`config.mk`:
```
export PLATFORM = asap7
export DESIGN_NAME = ofb_chain_ctrl
export DESIGN_NICKNAME = d
export VERILOG_FILES = /design/src/rtl/ofb_chain_ctrl.sv
export SDC_FILE = /design/constraint.sdc
export NUM_CORES = 1
export LEC_CHECK = 0
export BUFFER_PORTS_ARGS = -buffer_cell BUFx2_ASAP7_75t_R
export CAP_MARGIN = 5
export CORE_AREA = 1.2 1.2 38.7 38.9
export CORNER = TC
export DETAILED_ROUTE_END_ITERATION = 7
export DIE_AREA = 0 0 39.9 40.1
export PLACE_DENSITY = 0.58
export SLEW_MARGIN = 10
export SYNTH_ARGS = -nofsm -noshare
export SYNTH_HDL_FRONTEND = slang
export SYNTH_SLANG_ARGS = --single-unit
```
`constraint.sdc`:
```
# times in ps, capacitances in fF
create_clock -name clk -period 372 [get_ports clk]
set_clock_uncertainty 10 [all_clocks]
set_input_delay 18.6 -clock clk [delete_from_list [all_inputs] [get_ports clk]]
set_output_delay 18.6 -clock clk [all_outputs]
set_load 5 [all_outputs]
```
`src/rtl/ofb_chain_ctrl.sv`:
```
// ----------------------------------------------------------------------------
// ofb_chain_ctrl
// Sequencer for a combinational AES-128 OFB core. It accepts one 128-bit
// block at a time, waits CORE_LAT cycles for the core, returns the result,
// and chains the keystream (core_pre_enc) into the next block's IV.
//
// Optional feature macro: OFB_CHAIN_CNT_EN
//   When defined, the blk_count output and its counter exist.
//
// Ports
//   clk, rst          : clock, synchronous active-high reset
//   start, abort      : begin a message (IDLE only) / return to IDLE
//   key, iv           : AES key and initial vector, sampled on start
//   in_valid/in_ready/in_data/in_last     : input block stream
//   out_valid/out_ready/out_data/out_last : result stream
//   core_key/core_iv/core_image           : registered drives to the core
//   core_ciphertext/core_pre_enc          : core results
//   busy              : high whenever the controller is not idle
//   blk_count         : delivered block count (OFB_CHAIN_CNT_EN only)
// ----------------------------------------------------------------------------
module ofb_chain_ctrl #(
   parameter int unsigned CORE_LAT = 1,
   parameter int unsigned CNT_W    = 16
) (
   input  logic         clk,
   input  logic         rst,
   input  logic         start,
   input  logic         abort,
   input  logic [127:0] key,
   input  logic [127:0] iv,
   input  logic         in_valid,
   output logic         in_ready,
   input  logic [127:0] in_data,
   input  logic         in_last,
   output logic         out_valid,
   input  logic         out_ready,
   output logic [127:0] out_data,
   output logic         out_last,
   output logic [127:0] core_key,
   output logic [127:0] core_iv,
   output logic [127:0] core_image,
   input  logic [127:0] core_ciphertext,
   input  logic [127:0] core_pre_enc,
   output logic         busy
`ifdef OFB_CHAIN_CNT_EN
   ,
   output logic [CNT_W-1:0] blk_count
`endif
);

   localparam int unsigned BLK_W = 128;
   localparam int unsigned LAT_W = 4;

   typedef enum logic [1:0] {
      S_IDLE   = 2'd0,
      S_ACCEPT = 2'd1,
      S_WAIT   = 2'd2,
      S_OUT    = 2'd3
   } state_t;

   state_t           r_state;
   state_t           w_state_nxt;
   logic [LAT_W-1:0] r_wait_cnt;
   logic [BLK_W-1:0] r_chain;
   logic             r_last;
   logic             w_do_start;
   logic             w_do_accept;
   logic             w_do_capture;
   logic             w_do_deliver;

   // Elaboration-time guard on parameter ranges.
   if (CORE_LAT < 1 || CORE_LAT > 15 || CNT_W < 1) begin : g_bad_param
      $error("ofb_chain_ctrl: CORE_LAT must be 1..15 and CNT_W >= 1");
   end

   // State register.
   always_ff @(posedge clk) begin
      if (rst) begin
         r_state <= S_IDLE;
      end else begin
         r_state <= w_state_nxt;
      end
   end

   // Next-state and datapath strobes; abort overrides every transition.
   always_comb begin
      w_state_nxt  = r_state;
      w_do_start   = 1'b0;
      w_do_accept  = 1'b0;
      w_do_capture = 1'b0;
      w_do_deliver = 1'b0;
      case (r_state)
         S_IDLE: begin
            if (start) begin
               w_state_nxt = S_ACCEPT;
               w_do_start  = 1'b1;
            end
         end
         S_ACCEPT: begin
            if (in_valid && in_ready) begin
               w_state_nxt = S_WAIT;
               w_do_accept = 1'b1;
            end
         end
         S_WAIT: begin
            // Counter reaches zero CORE_LAT edges after accept; capture on the next.
            if (r_wait_cnt == LAT_W'(0)) begin
               w_state_nxt  = S_OUT;
               w_do_capture = 1'b1;
            end
         end
         S_OUT: begin
            if (out_valid && out_ready) begin
               w_state_nxt  = out_last ? S_IDLE : S_ACCEPT;
               w_do_deliver = 1'b1;
            end
         end
         default: w_state_nxt = S_IDLE;
      endcase
      if (abort) begin
         w_state_nxt  = S_IDLE;
         w_do_start   = 1'b0;
         w_do_accept  = 1'b0;
         w_do_capture = 1'b0;
         w_do_deliver = 1'b0;
      end
   end

   // Registered handshake/status outputs, core drives and chaining datapath.
   always_ff @(posedge clk) begin
      if (rst) begin
         in_ready   <= 1'b0;
         out_valid  <= 1'b0;
         busy       <= 1'b0;
         out_last   <= 1'b0;
         out_data   <= '0;
         core_key   <= '0;
         core_iv    <= '0;
         core_image <= '0;
         r_chain    <= '0;
         r_last     <= 1'b0;
         r_wait_cnt <= '0;
      end else begin
         in_ready  <= (w_state_nxt == S_ACCEPT);
         out_valid <= (w_state_nxt == S_OUT);
         busy      <= (w_state_nxt != S_IDLE);
         if (w_do_start) begin
            core_key <= key;
            r_chain  <= iv;
         end
         if (w_do_accept) begin
            core_image <= in_data;
            r_last     <= in_last;
            core_iv    <= r_chain;
            r_wait_cnt <= LAT_W'(CORE_LAT);
         end else if (r_state == S_WAIT && r_wait_cnt != LAT_W'(0)) begin
            r_wait_cnt <= r_wait_cnt - LAT_W'(1);
         end
         if (w_do_capture) begin
            out_data <= core_ciphertext;
            r_chain  <= core_pre_enc;
            out_last <= r_last;
         end
      end
   end

`ifdef OFB_CHAIN_CNT_EN
   // Delivered-block counter; cleared on start, wraps naturally.
   always_ff @(posedge clk) begin
      if (rst) begin
         blk_count <= '0;
      end else if (w_do_start) begin
         blk_count <= '0;
      end else if (w_do_deliver) begin
         blk_count <= blk_count + CNT_W'(1);
      end
   end
`endif

endmodule

```
==> metrics.txt, run 1 <==
top post-synthesis cells by count INVx1, DFFHQNx1, OA211x2; total CTS buffers 40; reg2reg end r_chain[37]; CTS tree built; Lkg Pwr 686 nW; area of the core 1400 sq um; post-synth net total 3684; Post-Syn Area between 300 and 400 sq um; final period utilization a little under 100%; TNS Setup 0 ps; CTS clk-pin slew, worst paths 17 ps; Syn Inst Count between 3000 and 4000; htree depth 2; Die Y about 40 um; # setup viols final 0; Layout Utilization roughly 45%; Worst setup endpoint r_chain[37]; clk sinks around 650; Final GP Congestion 0.636; routed len/inst 2.55 um; failing checks hold timing; Worst-Margin Slew ~190 ps; Data required, critical path roughly 450 ps; Worst Path Arrival around 440 ps; WL final between 15000 and 20000 um; GRT Resource Usage Total roughly a tenth; final hold vios 61; ys async rst share 0%; maxcap violations 0; startpoint class of the critical path register; Seq. cell area 190 sq um; largest net degree at the start of global routing between 100 and 150; Worst VDD drop 5.08 mV; largest area contributor in the netlist DFFHQNx1; DP HPWL 10900 um; relative slew slack 40.5%; layout cell share with drive strength beyond 1 a little under three quarters; count leader, synth INVx1; crit end category register; Max clock buf depth 3; total grt overflow 0; CP max FO 57; initial DRC count 974; global-route wire length before repair 21000 um; Max Fclk around 2.7 GHz; die area 1600 sq um; CP startpoint r_state[1]; unique cell type count in the Yosys netlist 26; Synth area leaders DFFHQNx1, OA211x2, INVx1; Fin Hold WS -40.5 ps; Vias/cell 6.67; Multi-input gate area 152 sq um; # fillers 6436; status finished, violations left; vias 42300; Port-buffer cells approximately 1200; Pwr Density a little over 7000 nW/um^2; Slew Viols, Final 0; Synth top area share between 40% and 50%; I/O pin total 1163; Finished Cell Area 632 sq um; Synth-to-Final Area Change 61.1%; worst skew pair latency 99 ps; #FFs+latches synth between 600 and 700; Starting Density 27.9%; die width 39.9 um; DR pass1 iterations 5; R2R cell count 7; Placement Cell Area 474 sq um; Syn. warnings 1; vias in the first global route 33200; sequential share of the synthesized area 48.4%; Remaining DRCs 0; Routed Antenna Nets 0; Avg Cell Area, Syn 0.129 sq um; Tot Pwr 0.00459 W; Tightest Hold Check Type primary input to register; Worst Setup Path Type register to register; Root Buffer BUFx8; Row Count 139; # diodes 0; Most used DFF post-synth DFFHQNx1; final net count 6617; flop-to-flop setup slack 7 ps; Reg2Reg Launch Point r_state[1]; post-layout min period roughly 370 ps
==> per-stage QoR <==
stage	hold WS (ps)	cells	setup WS (ps)
global placement	39.3	4334	38.6
detailed placement	38.8	4334	36.1
CTS	-52.7	5284	17.3
finish	-40.5	6345	6.81
global route	-48.0	6345	-15.7
floorplan	5.94	3037	99.6
==> state kept, by name, summed over array words and instances (netlist names) <==
name	flops
core_image	128
core_iv	128
core_key	128
out_data	128
r_chain	128
r_wait_cnt	4
r_state	2
busy	1
in_ready	1
out_last	1
out_valid	1
r_last	1
==> area by class of cell <==
class | count | share of cell area, %
Tap cell | 348 | 1.61
Clock buffer | 57 | 2.32
Clock inverter | 12 | 0.286
Inverter | 654 | 4.54
Timing Repair Buffer | 3175 | 37.2
Sequential cell | 651 | 30.0
Multi-Input combinational cell | 1448 | 24.0
==> cell usage in the layout, fill, tap and decap left out, types with 27 or more instances in the layout <==
| cell type | n |
|---|---|
| BUFx2 | 3106 |
| INVx1 | 651 |
| DFFHQNx1 | 650 |
| OA211x2 | 643 |
| OR2x2 | 258 |
| NAND2x1 | 133 |
| AO21x1 | 131 |
| AO32x1 | 128 |
| OA21x2 | 128 |
| BUFx3 | 41 |
| BUFx16f | 36 |
| BUFx6f | 27 |
==> how the worst min path moves through the flow <==
stage	from	end	slack [ps]	cells after the start
after floorplan	rst	r_wait_cnt[0]	6	1
after global placement	rst	r_wait_cnt[0]	39	2
after detailed placement	rst	r_wait_cnt[0]	39	2
after CTS	in_data[71]	core_image[71]	-53	3
after global routing	core_pre_enc[69]	r_chain[69]	-48	3
final	core_pre_enc[65]	r_chain[65]	-41	3
==> critical path: stages, from the launching register on <==
cell and delay, ps:
DFFHQNx2 72, INVx2 19, OR4x1 46, BUFx6f 29, BUFx6f 29, OA211x2 72
OA21x2 25, BUFx2 19
==> per-layer routing <==
layer / vias up / global-route usage (%) / wire [um]
M7: - / 0 / 2
M4: 880 / 6.07 / 2340
M6: 2 / 0 / 4
M1: 16000 / - / -
M3: 3576 / 19.4 / 7360
M2: 21800 / 22.2 / 5330
M5: 8 / 4.91 / 1160
==> power by group <==
| part | leakage, nW | internal [W] | switching (W) | total (W) |
|---|---|---|---|---|
| logic | 518 | 0.000443 | 0.000337 | 0.000781 |
| registers | 144 | 0.00215 | 0.0000244 | 0.00217 |
| clock network | 24.2 | 0.000839 | 0.000791 | 0.00163 |
==> repair_timing <==
action | in CTS | in global routing
endpoints found under the setup margin | 0 | 100
hold endpoints to repair | 524 | 481
gates resized for setup | 0 | 1
hold buffers | 881 | 1058
setup buffers | 0 | 3
==> kinds of logic (layout without fill, tap and decap cells) <==
logic type | count (synthesis) | count (layout) | synth area share (%)
flops | 651 | 651 | 48.4
simple gates | 414 | 414 | 9.33
buf+inv | 938 | 3898 | 12.9
compound gates | 1034 | 1034 | 29.3
No activity file was read; power rests on OpenSTA's default activity.
==> inputs of run 2 (changes only) <==
--- a/config.mk
+++ b/config.mk
@@ -9,8 +9,10 @@
 export CAP_MARGIN = 5
 export CORE_AREA = 1.2 1.2 38.7 38.9
 export CORNER = TC
+export CTS_BUF_LIST = BUFx4_ASAP7_75t_R BUFx8_ASAP7_75t_R
 export DETAILED_ROUTE_END_ITERATION = 7
 export DIE_AREA = 0 0 39.9 40.1
+export GPL_TIMING_DRIVEN = 1
 export PLACE_DENSITY = 0.58
 export SLEW_MARGIN = 10
 export SYNTH_ARGS = -nofsm -noshare
==> run 2 against run 1 <==
Effect of this change: worst hold slack better by 10 ps; sequential cell count unchanged; the run still ends with hold timing unresolved; largest power group unchanged; combinational power rose by 2%; largest cell class unchanged; routed wire length increased by 1.3%; clock-buffer cell count up 79; first-iteration DRC count rose by 0.31%; sequential share of layout area fell by 0.46 points; highest routed layer is now M6; power grew 7.3%.
==> metrics.txt, run 2 (synthesis results as in run 1) <==
# diodes 0 (unchanged); Multi-input gate area 152 sq um (unchanged); total CTS buffers 87 (was 40); vias 42800 (was 42300); startpoint class of the critical path register (unchanged); Reg power frac 44.3% (was 47.4%); WL final 16400 um (was 16200 um); switching share of power 24.0% (was 25.1%); Worst VDD drop 4.71 mV (was 5.08 mV); Tightest Hold Check Type primary input to register (unchanged); Routed Antenna Nets 0 (unchanged); Max Fclk 2.71 GHz (was 2.74 GHz); initial DRC count 977 (was 974); CTS tree built (unchanged); vias in the first global route 34000 (was 33200); # setup viols final 0 (unchanged); Slew Viols, Final 0 (unchanged); GRT Resource Usage Total 10.7% (was 10.6%); crit end category register (unchanged); relative slew slack 40.9% (was 40.5%); Clk pwr share 39.5% (was 35.6%); Worst-Margin Slew 189 ps (was 190 ps); largest net degree at the start of global routing 104 (unchanged); slowest stage cell on the critical path DFFHQNx1 (was DFFHQNx2); final hold vios 8 (was 61); TNS Setup 0 ps (unchanged); die area 1600 sq um (unchanged); Fin Hold WS -30.1 ps (was -40.5 ps); Port-buffer cells 1162 (unchanged); failing checks hold timing (unchanged); global-route wire length before repair 21100 um (was 21000 um); Row Count 139 (unchanged); Pint 0.00374 W (was 0.00343 W); layout cell share with drive strength beyond 1 72.0% (was 71.4%); Placement Setup Slack 36.1 ps (unchanged); fin worst setup slack 2.56 ps (was 6.81 ps); Max clock buf depth 3 (unchanged); Worst Path Arrival 440 ps (was 445 ps); post-layout min period 369 ps (was 365 ps); area of the core 1400 sq um (unchanged); Data required, critical path 443 ps (was 451 ps); critical-path cell list BUFx3, AND4x1, BUFx6f, BUFx6f, AO32x1, BUFx2, BUFx2, OA21x2 (was INVx2, OR4x1, BUFx6f, BUFx6f, OA211x2, OA21x2, BUFx2); commonest non-fill, non-tap cell in the layout BUFx2 (unchanged); Remaining DRCs 0 (unchanged); Net Sw Power 0.00118 W (was 0.00115 W); total grt overflow 0 (unchanged); most frequent cells in the layout BUFx2, INVx1, DFFHQNx1 (unchanged); DP HPWL 10900 um (unchanged); CP max FO 76 (was 57); Die Y 40.1 um (unchanged); clk sinks 651 (unchanged); Vias/cell 6.61 (was 6.67); Seq. cell area 190 sq um (unchanged); # fillers 6454 (was 6436); CTS clk-pin slew, worst paths 14 ps (was 17 ps); Pwr Density 7670 nW/um^2 (was 7260 nW/um^2); Starting Density 27.9% (unchanged); die width 39.9 um (unchanged); DR pass1 iterations 4 (was 5); Worst Setup Path Type register to register (unchanged); routed len/inst 2.54 um (was 2.55 um); final net count 6703 (was 6617); Layout Utilization 45.7% (was 45.0%); worst skew pair latency 97 ps (was 99 ps); Final GP Congestion 0.636 (unchanged); Comb pwr share 16.2% (was 17.0%); highest cell delay on the worst timing path 57 ps (was 72 ps); status finished, violations left (unchanged); final period utilization 99.3% (was 98.2%); Root Buffer BUFx8 (unchanged); Synth-to-Final Area Change 63.6% (was 61.1%); maxcap violations 0 (unchanged); Lkg Pwr 695 nW (was 686 nW); I/O pin total 1163 (unchanged); htree depth 3 (was 2)
run 2: cell count changes in the layout (fill, tap and decap cells not counted), sizes merged:
cell     previous run  this run
BUF              3232      3350
CKINVDC             3         1
INV               663       671
run 2: final timing paths:
path,from,end,slack (ps),cells after the start
max,r_state[0],r_chain[79],3,8
min,core_pre_enc[93],r_chain[93],-30,3
max reg2reg,r_state[0],r_chain[79],3,8
min reg2reg,core_iv[43],core_iv[43],66,2
run 2: per-stage QoR:
stage / power (W) / std cells / hold WS (ps) / area [sq um]
2_1_floorplan: 0.00253 / 3037 / 5.94 / 392
3_3_place_gp: 0.00272 / 4334 / 39.3 / 474
3_5_place_dp: 0.00272 / 4334 / 38.8 / 474
4_1_cts: 0.00476 / 5388 / -48.2 / 563
5_1_grt: 0.00504 / 6469 / -43.1 / 642
6_report: 0.00492 / 6469 / -30.1 / 642
run 2: power groups by stage:
stage                     sequential (W)  clock [W]  combinational [W]
after floorplan                  0.00224          0           0.000292
after global placement           0.00225          0           0.000479
after detailed placement         0.00225          0           0.000480
after CTS                        0.00218    0.00196           0.000617
after global routing             0.00218    0.00203           0.000825
final                            0.00218    0.00194           0.000796
run 2: per-layer routing:
layer | GRT usage (%) | wire, um
M4 | 6.50 | 2380
M7 | 0 | 0
M3 | 19.3 | 7440
M5 | 5.53 | 1240
M2 | 21.8 | 5350
M6 | 0 | 2
run 2: what timing repair did:
action | in CTS | in global routing
gates resized for setup | 0 | 1
endpoints found under the hold margin | 527 | 498
setup buffers | 0 | 2
hold buffers | 900 | 1079
endpoints found under the setup margin | 0 | 90
run 2: worst max-delay path: cells and delay by family (launching register included):
| kind | cells | cell delay [ps] |
|---|---|---|
| AO/OA/AOI/OAI | 2 | 69 |
| buffers and inverters | 5 | 130 |
| flip-flops | 1 | 57 |
| AND/OR/NAND/NOR | 1 | 39 |
run 2: layout make-up:
| cell class | instances | share of cell area [%] |
|---|---|---|
| repair buffers | 3214 | 37.1 |
| flip-flops and latches | 651 | 29.6 |
| multi-input cells | 1448 | 23.6 |
| inverters | 654 | 4.47 |
| clock buffers | 136 | 3.39 |
| well taps | 348 | 1.58 |
| clock inverters | 18 | 0.257 |
==> inputs of run 3 (changes only) <==
==> constraint.sdc (replaced) <==
# times in ps, capacitances in fF
create_clock -name clk -period 372 [get_ports clk]
set_clock_uncertainty 10 [all_clocks]
set_input_delay 93 -clock clk [delete_from_list [all_inputs] [get_ports clk]]
set_output_delay 93 -clock clk [all_outputs]
set_load 5 [all_outputs]
==> run 3 against run 2 <==
Effect of this change: the flow now finishes without violations; combinational power shrank 38%; critical path depth is 2 lower; critical path type unchanged; critical endpoint is now r_chain[59]; register-to-register slack gained 19 ps.
==> metrics.txt, run 3 (synthesis results as in run 1) <==
status finished clean (was finished, violations left); final period utilization 94.3% (was 99.3%); final hold vios 0 (was 8); hold buffers post-CTS 0 (was 900); Die Y 40.1 um (unchanged); htree depth 3 (unchanged); vias in the first global route 29300 (was 34000); reg2reg end r_chain[59] (was r_chain[79]); area of the core 1400 sq um (unchanged); layout cell share with drive strength beyond 1 58.8% (was 72.0%); CP startpoint r_state[0] (unchanged); Starting Density 27.9% (unchanged); Row Count 139 (unchanged); crit end category register (unchanged); WHS Endpoint out_data[56] (was r_chain[93]); routed len/inst 3.32 um (was 2.54 um); DP HPWL 11300 um (was 10900 um); largest net degree at the start of global routing 113 (was 104); Worst VDD drop 3.73 mV (was 4.71 mV); flop-to-flop setup slack 21 ps (was 3 ps); # setup viols final 0 (unchanged); Max clock buf depth 3 (unchanged); I/O pin total 1163 (unchanged); final net count 4735 (was 6703); GRT Resource Usage Total 10.6% (was 10.7%); startpoint class of the critical path register (unchanged); hold_sp core_ciphertext[56] (was core_pre_enc[93]); highest cell delay on the worst timing path 75 ps (was 57 ps); Synth-to-Final Area Change 27.4% (was 63.6%); Remaining DRCs 0 (unchanged); die width 39.9 um (unchanged); Data required, critical path 451 ps (was 443 ps); WP buf/inv 3 (was 5); Hold Path Depth 2 (was 3); Routed Antenna Nets 0 (unchanged); Max Fclk 2.85 GHz (was 2.71 GHz); Port-buffer cells 1162 (unchanged); critical-path cell list INVx2, OR4x1, BUFx10, BUFx6f, OA211x2, OA21x2 (was BUFx3, AND4x1, BUFx6f, BUFx6f, AO32x1, BUFx2, BUFx2, OA21x2); Final GP Congestion 0.590 (was 0.636); R2R cell count 6 (was 8); Vias/cell 7.44 (was 6.61); CTS clk-pin slew, worst paths 16 ps (was 14 ps); critical path's top delay family buffers and inverters (unchanged); vias 33500 (was 42800); relative slew slack 38.3% (was 40.9%); most frequent cells in the layout BUFx2, INVx1, DFFHQNx1 (unchanged); Layout Utilization 35.6% (was 45.7%); worst skew pair latency 98 ps (was 97 ps); Worst-Margin Slew 197 ps (was 189 ps); WL final 14900 um (was 16400 um); TNS Setup 0 ps (unchanged); Reg2Reg Launch Point r_state[0] (unchanged); initial DRC count 816 (was 977); CP max FO 66 (was 76); Lkg Pwr 530 nW (was 695 nW); post-layout min period 351 ps (was 369 ps); slowest stage cell on the critical path DFFHQNx2 (was DFFHQNx1); Worst Path Arrival 430 ps (was 440 ps); RSZ-0062 raised after global routing no; Tightest Hold Check Type primary input to register (unchanged); die area 1600 sq um (unchanged); global-route wire length before repair 20500 um (was 21100 um); # fillers 6866 (was 6454); maxcap violations 0 (unchanged); Worst Setup Path Type register to register (unchanged); DR pass1 iterations 4 (unchanged); commonest non-fill, non-tap cell in the layout BUFx2 (unchanged); Slew Viols, Final 0 (unchanged); Root Buffer BUFx8 (unchanged); Pwr Density 9160 nW/um^2 (was 7670 nW/um^2); # diodes 0 (unchanged); CTS tree built (unchanged); total CTS buffers 84 (was 87); total grt overflow 0 (unchanged); clk sinks 651 (unchanged); CP Depth 6 (was 8)
## run 3: stage by stage
| step | power (W) | hold slack, ps | instance area [sq um] | worst slack, ps | instances |
|---|---|---|---|---|---|
| 2_1_floorplan | 0.00253 | 62.7 | 392 | 83.7 | 3037 |
| 3_3_place_gp | 0.00274 | 65.1 | 477 | 9.70 | 4350 |
| 3_5_place_dp | 0.00274 | 65.2 | 477 | 9.52 | 4350 |
| 4_1_cts | 0.00460 | 1.07 | 500 | 24.2 | 4501 |
| 5_1_grt | 0.00469 | 1.69 | 500 | 8.23 | 4501 |
| 6_report | 0.00458 | 12.3 | 500 | 21.1 | 4501 |
## run 3: worst max path at each step
stage | to | slack [ps]
global route | r_chain[59] | 8
detailed placement | r_chain[65] | 10
finish | r_chain[59] | 21
global placement | r_chain[68] | 10
floorplan | r_chain[125] | 84
CTS | r_chain[59] | 24
## run 3: final cells by class
type	count	area, sq um	area share [%]
Sequential cell	651	190	38.0
Clock buffer	133	21.0	4.20
Tap cell	348	10.1	2.03
Timing Repair Buffer	1249	96.8	19.4
Inverter	654	28.7	5.74
Multi-Input combinational cell	1448	152	30.3
Clock inverter	18	1.63	0.327
## run 3: power breakdown
part | switching [W] | total [W] | internal (W)
clock | 0.000811 | 0.00190 | 0.00109
sequential | 0.0000247 | 0.00218 | 0.00216
combinational | 0.000255 | 0.000496 | 0.000241
## run 3: timing repair
item / in CTS / in global routing
endpoints found under the setup margin: 0 / 30
setup buffers: 0 / 0
resized for setup: 0 / 1
## run 3: per-layer routing
layer,vias to the layer above,track usage (%),wire length (um)
M1,12300,-,-
M3,2673,18.0,6010
M4,923,6.82,2170
M6,2,0,0
M7,-,0,0
M2,17600,22.0,5250
M5,10,6.28,1490
